<file path="config.mk">
export PLATFORM = asap7
export DESIGN_NAME = polyveck_decompose_seq
export DESIGN_NICKNAME = d
export VERILOG_FILES = /design/src/rtl/polyveck_decompose_seq.sv
export SDC_FILE = /design/constraint.sdc
export NUM_CORES = 1
export LEC_CHECK = 0
export BUFFER_PORTS_ARGS = -buffer_cell BUFx2_ASAP7_75t_R
export CAP_MARGIN = 20
export CORE_AREA = 1 1 20.4 20.6
export CORNER = WC
export DETAILED_ROUTE_END_ITERATION = 7
export DIE_AREA = 0 0 21.4 21.6
export PLACE_DENSITY = 0.9
export SYNTH_ARGS = -nofsm -noshare
export SYNTH_HDL_FRONTEND = slang
export SYNTH_SLANG_ARGS = --single-unit
</file>
<file path="constraint.sdc">
# times in ps, capacitances in fF
create_clock -name clk -period 2440 [get_ports clk]
set_clock_uncertainty 15 [all_clocks]
set_input_delay 244 -clock clk [delete_from_list [all_inputs] [get_ports clk]]
set_output_delay 244 -clock clk [all_outputs]
set_load 0.5 [all_outputs]
</file>
<file path="src/rtl/polyveck_decompose_seq.sv">
// Sequential Dilithium3 vector decompose: walks K*N coefficients from RAM through one
// shared arithmetic lane and streams address-tagged (a1, a0) results through a small FIFO.
module polyveck_decompose_seq #(
  parameter int K          = 6,
  parameter int N          = 256,
  parameter int AW         = 11,
  parameter int FIFO_DEPTH = 4
) (
  input  logic          clk,
  input  logic          rst,
  input  logic          start,
  output logic          busy,
  output logic          done,
  output logic          rd_en,
  output logic [AW-1:0] rd_addr,
  input  logic [31:0]   rd_data,
  output logic          out_valid,
  input  logic          out_ready,
  output logic [AW-1:0] out_addr,
  output logic [3:0]    out_a1,
  output logic [31:0]   out_a0
);

  localparam int            TOTAL = K * N;
  localparam logic [AW-1:0] LAST  = AW'(TOTAL - 1);
  localparam int            PW    = $clog2(FIFO_DEPTH);

  typedef enum logic [1:0] {IDLE, RUN, DRAIN, DONE} state_t;

  typedef struct packed {
    logic [AW-1:0] addr;
    logic [3:0]    a1;
    logic [31:0]   a0;
  } entry_t;

  state_t        state, state_d;
  logic [AW-1:0] rd_cnt, acc_cnt;
  logic          inflight;
  logic [AW-1:0] inflight_addr;

  entry_t        fifo_mem [FIFO_DEPTH];
  logic [PW-1:0] wr_ptr, rd_ptr;
  logic [PW:0]   fifo_cnt;
  logic          push, pop;

  // Arithmetic lane: rd_data is valid the cycle after rd_en, so it is decomposed
  // combinationally and lands in the FIFO at the end of that cycle.
  logic [31:0]        t0, prod, a0_raw;
  logic [3:0]         a1_c;
  logic signed [31:0] a0_c;

  always_comb begin
    t0     = (rd_data + 32'd127) >> 7;
    a1_c   = 4'((t0 * 32'd1025 + 32'd2097152) >> 22);
    prod   = 32'(a1_c) * 32'd523776;
    a0_raw = rd_data - prod;
    a0_c   = ($signed(a0_raw) > 32'sd4190208) ? $signed(a0_raw) - 32'sd8380417
                                              : $signed(a0_raw);
  end

  assign push      = inflight;
  assign out_valid = (fifo_cnt != '0);
  assign pop       = out_valid && out_ready;

  // Fields are forced to zero while empty so the stream is clean out of reset.
  always_comb begin
    out_addr = '0;
    out_a1   = '0;
    out_a0   = '0;
    if (out_valid) begin
      out_addr = fifo_mem[rd_ptr].addr;
      out_a1   = fifo_mem[rd_ptr].a1;
      out_a0   = fifo_mem[rd_ptr].a0;
    end
  end

  // NOTE: every signal driven here gets a default first, so no path can infer a latch.
  always_comb begin
    state_d = state;
    rd_en   = (state == RUN) && ((fifo_cnt + (PW+1)'(inflight)) < (PW+1)'(FIFO_DEPTH));
    busy    = (state == RUN) || (state == DRAIN);
    done    = (state == DONE);
    unique case (state)
      IDLE:    if (start) state_d = RUN;
      RUN:     if (rd_en && rd_cnt == LAST) state_d = DRAIN;
      DRAIN:   if (pop && acc_cnt == LAST) state_d = DONE;
      DONE:    state_d = IDLE;
      default: state_d = IDLE;
    endcase
  end

  assign rd_addr = rd_cnt;

  // NOTE: state uses non-blocking assignments so every register samples pre-edge values.
  always_ff @(posedge clk) begin
    if (rst) begin
      state         <= IDLE;
      rd_cnt        <= '0;
      acc_cnt       <= '0;
      inflight      <= 1'b0;
      inflight_addr <= '0;
      wr_ptr        <= '0;
      rd_ptr        <= '0;
      fifo_cnt      <= '0;
    end else begin
      state         <= state_d;
      inflight      <= rd_en;
      inflight_addr <= rd_cnt;
      if (state == IDLE)  rd_cnt <= '0;
      else if (rd_en)     rd_cnt <= rd_cnt + 1'b1;
      if (state == IDLE)  acc_cnt <= '0;
      else if (pop)       acc_cnt <= acc_cnt + 1'b1;
      if (push) wr_ptr <= wr_ptr + 1'b1;
      if (pop)  rd_ptr <= rd_ptr + 1'b1;
      if (push && !pop)      fifo_cnt <= fifo_cnt + 1'b1;
      else if (pop && !push) fifo_cnt <= fifo_cnt - 1'b1;
    end
  end

  // NOTE: FIFO storage is deliberately not reset; occupancy alone qualifies its contents.
  always_ff @(posedge clk) begin
    if (push) fifo_mem[wr_ptr] <= '{addr: inflight_addr, a1: a1_c, a0: a0_c};
  end

endmodule

</file>
<file path="asap7_excerpts/config.mk">
# Some lines of asap7/config.mk
# A value set with ?= is a default, which the design's own settings replace.
export DONT_USE_CELLS          = *x1p*_ASAP7* *xp*_ASAP7*
export DONT_USE_CELLS          += SDF* ICG*
export MIN_ROUTING_LAYER       ?= M2
export MIN_CLK_ROUTING_LAYER   ?= M4
export MAX_ROUTING_LAYER       ?= M7
</file>
<file path="asap7_excerpts/tech.lef">
# Some lines of asap7/lef/asap7_tech_1x_201209.lef
LAYER M1
  TYPE ROUTING ;
  DIRECTION VERTICAL ;
  PITCH 0.036 ;
  WIDTH 0.018 ;
END M1
LAYER M2
  TYPE ROUTING ;
  DIRECTION HORIZONTAL ;
  WIDTH 0.018 ;
  PITCH 0.045 0.036 ;
END M2
LAYER M3
  TYPE ROUTING ;
  DIRECTION VERTICAL ;
  PITCH 0.036 ;
  WIDTH 0.018 ;
END M3
LAYER M4
  TYPE ROUTING ;
  DIRECTION HORIZONTAL ;
  PITCH 0.048 ;
  WIDTH 0.024 ;
END M4
LAYER M5
  TYPE ROUTING ;
  DIRECTION VERTICAL ;
  PITCH 0.048 ;
  WIDTH 0.024 ;
END M5
LAYER M6
  TYPE ROUTING ;
  DIRECTION HORIZONTAL ;
  PITCH 0.064 ;
  WIDTH 0.032 ;
END M6
LAYER M7
  TYPE ROUTING ;
  DIRECTION VERTICAL ;
  PITCH 0.064 ;
  WIDTH 0.032 ;
  TYPE ROUTING ;
  DIRECTION VERTICAL ;
END M7
# Some lines of asap7/lef/asap7sc7p5t_28_R_1x_220121a.lef
SITE asap7sc7p5t
  CLASS CORE ;
  SIZE 0.054 BY 0.270 ;
END asap7sc7p5t
</file>
<file path="asap7_excerpts/setRC.tcl">
# Some lines of asap7/setRC.tcl
# Resistance in kohm and capacitance in fF, per um of wire. Final timing uses extracted values instead.
set_layer_rc -layer M2 -resistance 4.62311E-02 -capacitance 1.84542E-01
set_layer_rc -layer M3 -resistance 3.63251E-02 -capacitance 1.53955E-01
set_layer_rc -layer M4 -resistance 2.03083E-02 -capacitance 1.89434E-01
set_layer_rc -layer M5 -resistance 1.93005E-02 -capacitance 1.71593E-01
set_layer_rc -layer M6 -resistance 1.18619E-02 -capacitance 1.76146E-01
set_layer_rc -layer M7 -resistance 1.25311E-02 -capacitance 1.47030E-01
set_wire_rc -signal -resistance 3.23151E-02 -capacitance 1.73323E-01
set_wire_rc -clock -resistance 5.13971E-02 -capacitance 1.44549E-01
</file>
<file path="asap7_excerpts/cells.lib">
/* Excerpt of the cell library that the flow read, with its values unchanged. It holds, for a
   selection of cell families, the type with the most instances after synthesis of the first run. It
   also covers part of the worst setup path after layout of the first run. Delay tables are given
   for some arcs of that path, cut to the rows and columns near its slews and loads. Of an arc's
   conditions, only those that set its delay on the path are kept. Units and nominal conditions, the
   same in each file, are given once. Everything else is left out. */
/* asap7/lib/NLDM/asap7sc7p5t_AO_RVT_SS_nldm_211120.lib.gz */
library (asap7sc7p5t_AO_RVT_SS_nldm_211120) {
  delay_model : table_lookup;
  capacitive_load_unit (1,ff);
  leakage_power_unit : "1pW";
  time_unit : "1ps";
  voltage_unit : "1V";
  nom_temperature : 100;
  nom_voltage : 0.63;
  operating_conditions (PVT_0P63V_100C) {
    process : 1;
    temperature : 100;
    voltage : 0.63;
  }
  lu_table_template (delay_template_7x7_x1) {
    variable_1 : input_net_transition;
    variable_2 : total_output_net_capacitance;
  }
  cell (AO21x1_ASAP7_75t_R) {
    area : 0.08748;
    pin (Y) {
      direction : output;
      function : "(A1 * A2) + (B)";
      max_capacitance : 46.08;
      timing () {
        related_pin : "A2";
        timing_sense : positive_unate;
        timing_type : combinational;
        cell_fall (delay_template_7x7_x1) {
          index_1 ("20, 40");
          index_2 ("0.72, 1.44");
          values ( \
            "32.7014, 37.2763", \
            "38.4522, 42.9665" \
          );
        }
      }
    }
    pin (A1) {
      direction : input;
      capacitance : 0.514506;
    }
    pin (A2) {
      direction : input;
      capacitance : 0.528252;
    }
    pin (B) {
      direction : input;
      capacitance : 0.529141;
    }
  }
}
/* asap7/lib/NLDM/asap7sc7p5t_INVBUF_RVT_SS_nldm_220122.lib.gz */
library (asap7sc7p5t_INVBUF_RVT_SS_nldm_211120) {
  lu_table_template (delay_template_7x7_x1) {
    variable_1 : input_net_transition;
    variable_2 : total_output_net_capacitance;
  }
  cell (INVx1_ASAP7_75t_R) {
    area : 0.04374;
    leakage_power () {
      value : 707.158;
    }
    pin (Y) {
      direction : output;
      function : "!A";
      max_capacitance : 46.08;
      timing () {
        related_pin : "A";
        timing_sense : negative_unate;
        timing_type : combinational;
        cell_fall (delay_template_7x7_x1) {
          index_1 ("80, 160, 320");
          index_2 ("1.44, 2.88, 5.76");
          values ( \
            "32.2549, 44.0278, 61.344", \
            "43.8698, 60.0924, 84.6722", \
            "59.4999, 82.2933, 116.631" \
          );
        }
      }
    }
    pin (A) {
      direction : input;
      capacitance : 0.578766;
    }
  }
}
/* asap7/lib/NLDM/asap7sc7p5t_OA_RVT_SS_nldm_211120.lib.gz */
library (asap7sc7p5t_OA_RVT_SS_nldm_211120) {
  cell (OA21x2_ASAP7_75t_R) {
    area : 0.10206;
    leakage_power () {
      value : 2495.68;
    }
    pin (Y) {
      direction : output;
      function : "(A1 * B) + (A2 * B)";
      max_capacitance : 92.16;
    }
    pin (A1) {
      direction : input;
      capacitance : 0.513005;
    }
    pin (A2) {
      direction : input;
      capacitance : 0.542924;
    }
    pin (B) {
      direction : input;
      capacitance : 0.531608;
    }
  }
}
/* asap7/lib/NLDM/asap7sc7p5t_SEQ_RVT_SS_nldm_220123.lib */
library (asap7sc7p5t_SEQ_RVT_SS_nldm_220123) {
  cell (DFFHQNx1_ASAP7_75t_R) {
    area : 0.2916;
    leakage_power () {
      value : 3148.24;
    }
    pin (QN) {
      direction : output;
      function : "IQN";
      max_capacitance : 46.08;
    }
    pin (CLK) {
      direction : input;
      capacitance : 0.446638;
    }
    pin (D) {
      direction : input;
      capacitance : 0.524726;
    }
    ff (IQN,IQNN) {
      clocked_on : "CLK";
      next_state : "!D";
    }
  }
}
/* asap7/lib/NLDM/asap7sc7p5t_SIMPLE_RVT_SS_nldm_211120.lib.gz */
library (asap7sc7p5t_SIMPLE_RVT_SS_nldm_211120) {
  lu_table_template (delay_template_7x7_x1) {
    variable_1 : input_net_transition;
    variable_2 : total_output_net_capacitance;
  }
  cell (AND2x2_ASAP7_75t_R) {
    area : 0.08748;
    leakage_power () {
      value : 2258.46;
    }
    pin (Y) {
      direction : output;
      function : "(A * B)";
      max_capacitance : 92.16;
    }
    pin (A) {
      direction : input;
      capacitance : 0.447496;
    }
    pin (B) {
      direction : input;
      capacitance : 0.490388;
    }
  }
  cell (AND3x2_ASAP7_75t_R) {
    area : 0.10206;
    pin (Y) {
      direction : output;
      function : "(A * B * C)";
      max_capacitance : 92.16;
      timing () {
        related_pin : "B";
        timing_sense : positive_unate;
        timing_type : combinational;
        cell_rise (delay_template_7x7_x1) {
          index_1 ("20, 40");
          index_2 ("2.88, 5.76");
          values ( \
            "50.9473, 62.0033", \
            "55.7519, 66.7686" \
          );
        }
      }
    }
    pin (A) {
      direction : input;
      capacitance : 0.548068;
    }
    pin (B) {
      direction : input;
      capacitance : 0.509482;
    }
    pin (C) {
      direction : input;
      capacitance : 0.542222;
    }
  }
  cell (NAND2x1_ASAP7_75t_R) {
    area : 0.08748;
    leakage_power () {
      value : 1019.9;
    }
    pin (Y) {
      direction : output;
      function : "(!A) + (!B)";
      max_capacitance : 46.08;
    }
    pin (A) {
      direction : input;
      capacitance : 0.924899;
    }
    pin (B) {
      direction : input;
      capacitance : 0.924444;
    }
  }
  cell (OR4x1_ASAP7_75t_R) {
    area : 0.10206;
    pin (Y) {
      direction : output;
      function : "(A) + (B) + (C) + (D)";
      max_capacitance : 46.08;
      timing () {
        related_pin : "B";
        timing_sense : positive_unate;
        timing_type : combinational;
        cell_fall (delay_template_7x7_x1) {
          index_1 ("20, 40, 80");
          index_2 ("11.52, 23.04");
          values ( \
            "118.943, 175.312", \
            "122.963, 179.326", \
            "131.176, 187.468" \
          );
        }
      }
    }
    pin (A) {
      direction : input;
      capacitance : 0.553988;
    }
    pin (B) {
      direction : input;
      capacitance : 0.50988;
    }
    pin (C) {
      direction : input;
      capacitance : 0.505853;
    }
    pin (D) {
      direction : input;
      capacitance : 0.524946;
    }
  }
  cell (XNOR2x2_ASAP7_75t_R) {
    area : 0.16038;
    pin (Y) {
      direction : output;
      function : "(A * B) + (!A * !B)";
      max_capacitance : 92.16;
      timing () {
        related_pin : "B";
        timing_sense : negative_unate;
        timing_type : combinational;
        when : "!A";
        cell_fall (delay_template_7x7_x1) {
          index_1 ("40, 80, 160");
          index_2 ("2.88, 5.76, 11.52");
          values ( \
            "66.9726, 76.0082, 91.496", \
            "74.6678, 83.7015, 99.2027", \
            "86.3606, 95.3609, 110.77" \
          );
        }
      }
    }
    pin (A) {
      direction : input;
      capacitance : 0.902191;
    }
    pin (B) {
      direction : input;
      capacitance : 0.858791;
    }
  }
}
</file>
# After elaboration in Yosys (flattened, before gate mapping)
# Memory sizes are Yosys's and may differ from the RTL's. A register that Yosys moved wholly into a read port is not among the register bits.
# Index checks and enable logic that the tools add are counted.
# totals
regBits	43
ram_bits	188
in_bits	36
elab_cells	60
memories	1
# mem_list
name	words	word_bits	read_ports	rd_ports_with_merged_regs	wr	line	text
fifo_mem	4	47	1	1	1	41	entry_t fifo_mem [FIFO_DEPTH];
# op_classes
add_sub_neg	11
n_mul	2
n_lt_le_gt_ge	2
eq_ne	8
mux	14
reduce_logical	14
# ops
op	n
$mux 32	2
$add 32x7->32 const B	1
$gt 32x23->1 const B	1
$sub 32x23->32	1
$sub 32x24->32 const B	1
$add 26x22->26 const B	1
$mul 25x11->26 const B	1
$add 11x1->11 const B	2
$eq 11x11->1 const B	2
$mul 4x10->14 const B	1
$mux 11	1
$mux 2	5
$pmux 2 s4	1
$logic_and 1x1->1	6
$mux 3	2
$add 2x1->2 const B	2
$eq 2x2->1 const B	2
$mux 4	1
$ne 2x1->1 const B	2
$add 3x1->3	1
$add 3x1->3 const B	1
$lt 3x3->1 const B	1
$reduce_and 3->1	1
$reduce_bool 3->1	1
9 further kinds	11

# Logic depth before layout (Yosys ltp)
# Gate-level depths: netlist of the first run.
# logic_depth
depth_word	7
ltp_mapped	37
mapped_depth_nobuf	31

# Least setup slack after synthesis of the first run
# OpenSTA, ideal clock, no wires.
# synth_timing
kind	in2reg
from	input rd_data[3]
to	memory fifo_mem[0][26] (netlist name)
setup_ps	28.4
arrival_time_ps	1842.9
setup_slack_ps	553.7
stages	34
path_cell_list	OR4x1 BUFx6f OA21x2 BUFx4f AO21x1 AND2x2 FAx1 INVx1 AO21x1 OR4x1 AOI22x1 NOR3x1 AO21x1 OR3x1 BUFx2 NAND2x1 AND2x2 FAx1 NOR2x1 OR2x2 AND5x2 NOR3x2 AND3x2 AO32x2 AO22x1 OR4x1 OR3x1 BUFx3 OA211x2 BUFx6f BUFx12f AO32x1 AOI22x1 OA21x2
# synth_via
elab_chain_cells	7
# synth_rtl
element	line	text
start, declared	16	input logic [31:0] rd_data,
$add 32x7->32	53	t0 = (rd_data + 32'd127) >> 7;
$mul 25x11->26	54	a1_c = 4'((t0 * 32'd1025 + 32'd2097152) >> 22);
$add 26x22->26	54	
$mul 4x10->14	55	prod = 32'(a1_c) * 32'd523776;
$sub 32x23->32 *	56	a0_raw = rd_data - prod;
$sub 32x24->32 / $gt 32x23->1 (equally long branches)	57	a0_c = ($signed(a0_raw) > 32'sd4190208) ? $signed(a0_raw) - 32'sd8380417
$mux 32 *	57	
end, declared	41	
# Mark *: on every way between the ends. The rest lies on a longest branch, timed or not.

# Worst setup path after layout of the first run
# layout_timing
from	input rd_data[0]
to	memory fifo_mem[0][27] (netlist name)
# The elaborated chain is that of the path after synthesis.

# Use of the excerpt's cells after synthesis of the first run
# synth_cells_by_type
cell_type	n	total_area_um2
NAND2x1	242	21.170
DFFHQNx1	233	67.943
OA21x2	167	17.044
INVx1	155	6.780
AND2x2	125	10.935
AO21x1	92	8.048
XNOR2x2	63	10.104
OR4x1	31	3.164
AND3x2	1	0.102
types not in the excerpt (46)	749	83.937
all cells	1858	229.227

# Worst setup path after layout of the first run, arc by arc
# With extracted wires. A load is pins plus wire; the timer also models wire resistance, so a delay can differ from the table's value at that load.
# layout_launch
kind	in2reg
input_arrival_ps	244.0
# layout_path_arcs
cell_type	arc	edges	wire_delay_in_ps	in_slew_ps	fanout	load_fF	cell_delay_ps	out_arrival_ps
BUFx2	A to Y	fall to fall	0.0	0.1	5	3.91	33.4	277.4
OR4x1	B to Y	fall to fall	0.2	27.6	13	11.96	119.1	396.8
OAI21x1	A1 to Y	fall to rise	7.2	143.0	11	7.86	102.8	506.8
OR5x1	D to Y	rise to rise	0.6	146.4	4	3.19	81.3	588.6
AND2x2	B to Y	rise to rise	0.3	54.7	1	1.78	43.8	632.8
FAx1	A to SN	rise to rise	0.1	21.8	5	3.37	129.0	761.9
INVx1	A to Y	rise to fall	0.2	169.4	2	1.52	45.7	807.8
AO21x1	B to Y	fall to fall	0.1	51.5	1	0.66	41.2	849.1
OR4x1	D to Y	fall to fall	0.0	15.3	1	1.26	63.5	912.6
AOI22x1	B1 to Y	fall to rise	0.2	28.0	3	3.34	40.8	953.6
NOR3x1	B to Y	rise to fall	0.4	67.7	1	0.61	32.2	986.3
AO21x1	B to Y	fall to fall	0.0	28.7	3	2.95	49.8	1036.1
(+5 left out)	-	-	-	-	-	-	-	-
OR2x2	B to Y	fall to fall	0.1	53.9	2	1.41	48.3	1407.1
OA211x2	C to Y	fall to fall	0.1	18.6	2	3.17	67.0	1474.2
NOR3x2	A to Y	fall to rise	0.1	34.7	3	2.71	25.6	1500.0
AND3x2	B to Y	rise to rise	0.2	35.5	6	3.54	57.1	1557.3
AO32x2	B2 to Y	rise to rise	0.3	38.5	5	3.88	59.6	1617.1
AOI211x1	A1 to Y	rise to fall	0.4	41.5	4	3.55	54.8	1672.3
XNOR2x1	B to Y	fall to fall	0.2	87.3	4	3.60	62.3	1734.8
OR4x1	D to Y	fall to fall	0.4	64.2	10	7.40	107.1	1842.3
OA211x2	A1 to Y	fall to fall	1.1	92.6	15	12.38	101.3	1944.7
NAND2x2	B to Y	fall to rise	1.4	81.3	7	5.89	53.5	1999.6
XNOR2x2	B to Y	rise to fall	0.3	70.6	4	2.96	72.9	2072.8
AO21x1	A2 to Y	fall to fall	0.5	27.5	1	0.82	35.4	2108.8
# layout_capture
arrival_time_ps	2108.8
t_required_ps	2557.2
setup_slack_ps	448.4

==> metrics, run 1 <==
Hold Fails Final Rpt=0; critical path peak fanout=19; Critical Path AT=approximately 2100 ps; combinational power share=0.431; Crit Path Category=input pin to register; leading cell types by count after synthesis=242 x NAND2x1, 233 x DFFHQNx1, 167 x OA21x2; Pint=244 uW; most frequent cell after synthesis=NAND2x1; Initial Util=0.610; CTS-repair resized insts=0; total die area=462 sq um; # IOs=about 100; Final nets=1,909; layout cell share with drive strength beyond 1=0.395; leading post-synthesis cells by cell area=DFFHQNx1 30%, NAND2x1 9.2%, OA21x2 7.4%; Syn Nets=1,898; buffers added on ports=97; reg2reg setup slack=1640 ps; via count=17,000; Worst path max stage delay=129 ps; grt total ovfl=0; Slew Limit Headroom=0.176; Worst Tran Pin Value=264 ps; row count=72; Final setup viols=0; asr flop ratio synth=0; Routed Antenna Nets=0; Pins Over Slew Limit=0; post-synthesis cell type count=55; sequential group share of total power=0.386; vias in the first global route=15,100; Clk Latency, worst-skew pair=148 ps; Via-to-Cell Ratio=8.40; Syn Inst Count=1,858; WL M3=about 2400 um; post-synthesis register bit count=233; first-pass GRT wire length=7580 um; maxcap violations=0; Seq/Total Area, Yosys=0.296; CTS tree=built; Worst Path Required=2557 ps; cell leakage power=2830 nW; CP Buf/Inv Count=2; Wirelength per Cell=about 2.4 um; routability cong.=about 0.63; clk root buf=BUFx4; CP max stage cell=FAx1; RSZ-0062 raised after global routing=false; Starting DRT DRC Count=406; synthesized cell area=229 sq um; core box area=about 380 sq um; WL M4=about 730 um; final core utilization=0.633; Area after DPL=231 sq um; gr usage total=0.124; Clk network pwr share=0.183; sw frac=0.317; die height=21.6 um; Post-DP HPWL=3500 um; area leader, netlist=DFFHQNx1; Mapped Avg Cell Area=0.123 sq um; Antenna diodes=0; worst min path class=register to register; Yosys warnings=1; Worst VDD drop=0.543 mV; CTS clk-pin slew, worst paths=24 ps; die width=21.4 um; Post-CTS Hold Fix Bufs=0; largest net degree at the start of global routing=82; drt first pass iters=4; placed cells=1,984; CP Capture Type=register; final design area excluding fillers=238 sq um; final wirelength=between 4000 and 5000 um; H-tree Lvls=1; setup TNS=0 ps; status=finished clean; Clock Path Buffers=3; Layout area overhead=3.76%; wl on M2=1600 um; power per cell area=1520 nW/um^2; Final Cycle Share=0.816; cell family contributing the most delay on the critical path=simple AND/OR/NAND/NOR gates; # DRC=0; max frequency=0.502 GHz; Top FF cell, synth=DFFHQNx1; CTS Sinks=roughly 230; total CTS buffers=27; Final Critical Period=1992 ps; P_sw=115 uW; Non-Filler Instances=2,029; Synth top area share=0.296; startpoint types=input pin; post-CTS setup buffer count=0
-- sequential cells by signal, summed over array words and instances, names as in the netlist, named ones only --
| register | cells |
|---|---|
| fifo_mem | 188 |
| fifo_cnt | 3 |
| inflight_addr | 11 |
| wr_ptr | 2 |
| rd_addr | 11 |
| rd_ptr | 2 |
| inflight | 1 |
| acc_cnt | 11 |
| state | 2 |
-- path summary, 6_finish.rpt --
path | startpoint | end | cells past startpoint
min reg2reg | fifo_mem[1][40]$_DFFE_PP_ | fifo_mem[1][40]$_DFFE_PP_ | 1
max | rd_data[0] | fifo_mem[0][27]$_DFFE_PP_ | 29
min | fifo_mem[1][40]$_DFFE_PP_ | fifo_mem[1][40]$_DFFE_PP_ | 1
max reg2reg | fifo_cnt[0]$_SDFFE_PP0P_ | acc_cnt[10]$_SDFFE_PP0P_ | 10
-- metal layers --
metal,vias to the layer above,part of all wire,global-route usage
M7,-,0.00021,0.000123
M6,2,0.0033,0
M5,14,0.026,0.0257
M4,166,0.15,0.0314
M3,1393,0.49,0.257
M2,9014,0.33,0.287
M1,6446,-,-
-- cells in the final DEF, fill, tap and decap left out, drive strengths merged, types with 5 or more instances in the layout --
| master | count |
|---|---|
| AND2 | 126 |
| AND3 | 70 |
| AND4 | 39 |
| AND5 | 11 |
| AO21 | 93 |
| AO211 | 13 |
| AO22 | 6 |
| AO221 | 8 |
| AO31 | 11 |
| AO32 | 7 |
| AOI21 | 54 |
| AOI211 | 9 |
| AOI22 | 6 |
| BUF | 152 |
| DFFHQN | 233 |
| INV | 156 |
| NAND2 | 243 |
| NAND3 | 8 |
| NOR2 | 68 |
| NOR3 | 9 |
| OA21 | 167 |
| OA211 | 127 |
| OA22 | 5 |
| OA31 | 6 |
| OAI21 | 31 |
| OR2 | 27 |
| OR3 | 57 |
| OR4 | 31 |
| OR5 | 6 |
| XNOR2 | 65 |
| XOR2 | 22 |
-- metrics by stage --
stage	power (mW)	worst slack (ps)	hold slack, ps
final	0.362	448	66.2
after global routing	0.373	403	69.0
after CTS	0.361	485	66.7
after detailed placement	0.297	338	66.5
after global placement	0.295	379	65.4
after floorplan	0.273	554	64.0
-- worst reg2reg max path, delay by kind of cell, from the launching register on --
| family | cells | stage delay (ps) |
|---|---|---|
| and+or+nand+nor | 9 | 596 |
| DFF | 1 | 117 |
| xor gates and xnor gates | 1 | 53 |
-- cell families (layout without fill, tap and decap cells) --
family	Yosys count	in the layout	synth area share
xor gates and xnor gates	87	87	0.0610
AOI/OAI and AO/OA	553	553	0.282
DFF	233	233	0.296
adders and majority gates	8	8	0.00585
buffers and inverters	282	309	0.0742
and+or+nand+nor	695	695	0.281
-- final cells by class --
type | count | area, sq um
sequential | 233 | 68.0
tap | 144 | 4.20
inverter | 155 | 6.79
fill | 1880 | 138
multi-input combinational | 1343 | 144
clock buffer | 43 | 6.07
timing repair buffer | 109 | 8.14
clock inverter | 2 | 0.394
-- power by group through the flow --
stage          Combinational [mW]  Sequential [mW]  Clock, mW
6_report                    0.156            0.139     0.0662
5_1_grt                     0.163            0.141     0.0692
4_1_cts                     0.155            0.140     0.0662
3_5_place_dp                0.155            0.142          0
3_3_place_gp                0.153            0.142          0
2_1_floorplan               0.133            0.140          0
Note: power is estimated with default switching activity, not from simulation.
==> inputs of run 2 (changes only) <==
Clock period 2440 ps to 1890 ps, I/O delays scaled along.
==> run 2 against run 1 <==
Sequential power grew 29%. Register-to-register slack lost 550 ps. Non-clock buffer count grew 13. Flip-flop and latch count is the same. Clock power grew 39%. Sequential share of layout area shrank 0.18 points. Highest routed layer unchanged.
==> metrics, run 2 (synthesized netlist as in run 1, its figures left out) <==
die width=21.4 um; routability cong.=0.635; CTS Sinks=between 200 and 250; Final setup viols=0; gr usage total=0.125; GR Layer Usage M4=0.0304; row count=72; Wirelength per Cell=2.38 um; Initial Util=0.610; Multi-input gate area=144 sq um; Worst VDD drop=0.717 mV; Final Hold Slack=65.6 ps; Worst Tran Pin Value=around 260 ps; Post-CTS Hold Fix Bufs=0; max FFs per register=188; grt total ovfl=0; M3 Usage GRT=0.262; setup TNS=0 ps; Post-DP HPWL=3520 um; total CTS buffers=27; GR Util M2=0.283; Clk Latency, worst-skew pair=roughly 150 ps; Starting DRT DRC Count=390; final design area excluding fillers=239 sq um; Final nets=1,922; RSZ-0062 raised after global routing=false; drt first pass iters=6; CP Capture Type=register; Most flops, register=fifo_mem; layout cell share with drive strength beyond 1=0.400; post-CTS setup buffer count=0; Worst path max stage delay=between 100 and 150 ps; buffers added on ports=slightly below 100; Via-to-Cell Ratio=8.35; first-pass GRT wire length=7630 um; CP max stage cell=OR4x1; GRT busiest layer=M2; Sequential cell area=68.0 sq um; final core utilization=0.637; status=finished clean; Final Critical Period=approximately 1800 ps; CTS clk-pin slew, worst paths=24 ps; final wirelength=4870 um; cell leakage power=2860 nW; most frequent cells in the layout=242 x NAND2x1, 231 x DFFHQNx1, 167 x OA21x2; Routed Antenna Nets=0; critical path peak fanout=15; H-tree Lvls=1; # IOs=a little under 100; die height=21.6 um; power per cell area=about 2000 nW/um^2; commonest non-fill, non-tap cell in the layout=NAND2x1; startpoint types=input pin; Final Cycle Share=0.927; Antenna diodes=0; Slew Limit Headroom=0.173; Layout area overhead=4.41%; Final Total Pwr=474 uW; clk root buf=BUFx4; Area after DPL=about 230 sq um; Clock Path Buffers=3; Pins Over Slew Limit=0; Worst Path Required=roughly 2000 ps; largest net degree at the start of global routing=84; vias in the first global route=around 16,000; maxcap violations=0; worst min path class=register to register; core box area=376 sq um; via count=17,100; Crit Path Category=input pin to register; CTS tree=built; total die area=462 sq um; Hold Fails Final Rpt=0; # DRC=0; CTS-repair resized insts=0; Worst path most repeated cell=OR4x1; layout filler cell count=1,799; max frequency=0.571 GHz; Critical Path AT=1855 ps
-- run 2: critical path: cells and delay by family --
| kind | cells | cell delay [ps] |
|---|---|---|
| AOI/OAI and AO/OA | 8 | 506 |
| xor gates and xnor gates | 1 | 64 |
| adders and majority gates | 2 | 140 |
| buffers and inverters | 2 | 67 |
| and+or+nand+nor | 16 | 875 |
-- run 2: cell type report --
class	instances	share of cell area
inverter	155	0.0284
clock inverter	3	0.00110
clock buffer	45	0.0280
sequential	233	0.284
tap	144	0.0175
multi-input combinational	1343	0.603
timing repair buffer	122	0.0381
-- run 2: worst paths after layout --
check | slack [ps] | start | cells after the start | to
max reg2reg | 1086 | inflight$_SDFF_PP0_ | 11 | state[0]$_SDFFE_PP0P_
min reg2reg | 66 | fifo_mem[1][44]$_DFFE_PP_ | 1 | fifo_mem[1][44]$_DFFE_PP_
max | 138 | rd_data[0] | 29 | fifo_mem[0][28]$_DFFE_PP_
min | 66 | fifo_mem[1][44]$_DFFE_PP_ | 1 | fifo_mem[1][44]$_DFFE_PP_
-- run 2: stage by stage --
stage	instances	setup slack (ps)
3_3_place_gp	1997	56.0
2_1_floorplan	1858	58.7
6_report	2045	138
4_1_cts	2045	171
5_1_grt	2045	114
3_5_place_dp	1997	23.0
-- run 2: where the power goes --
part	switching [mW]	internal, mW	total (mW)
registers	0.0191	0.160	0.180
logic	0.0904	0.110	0.202
clock network	0.0400	0.0519	0.0919
-- run 2: layer usage --
metal  part of all wire  wire length [um]
M4                 0.15               707
M3                 0.49              2400
M2                 0.33              1600
M6              0.00062                 3
M5                0.032               157
M7               0.0010                 5
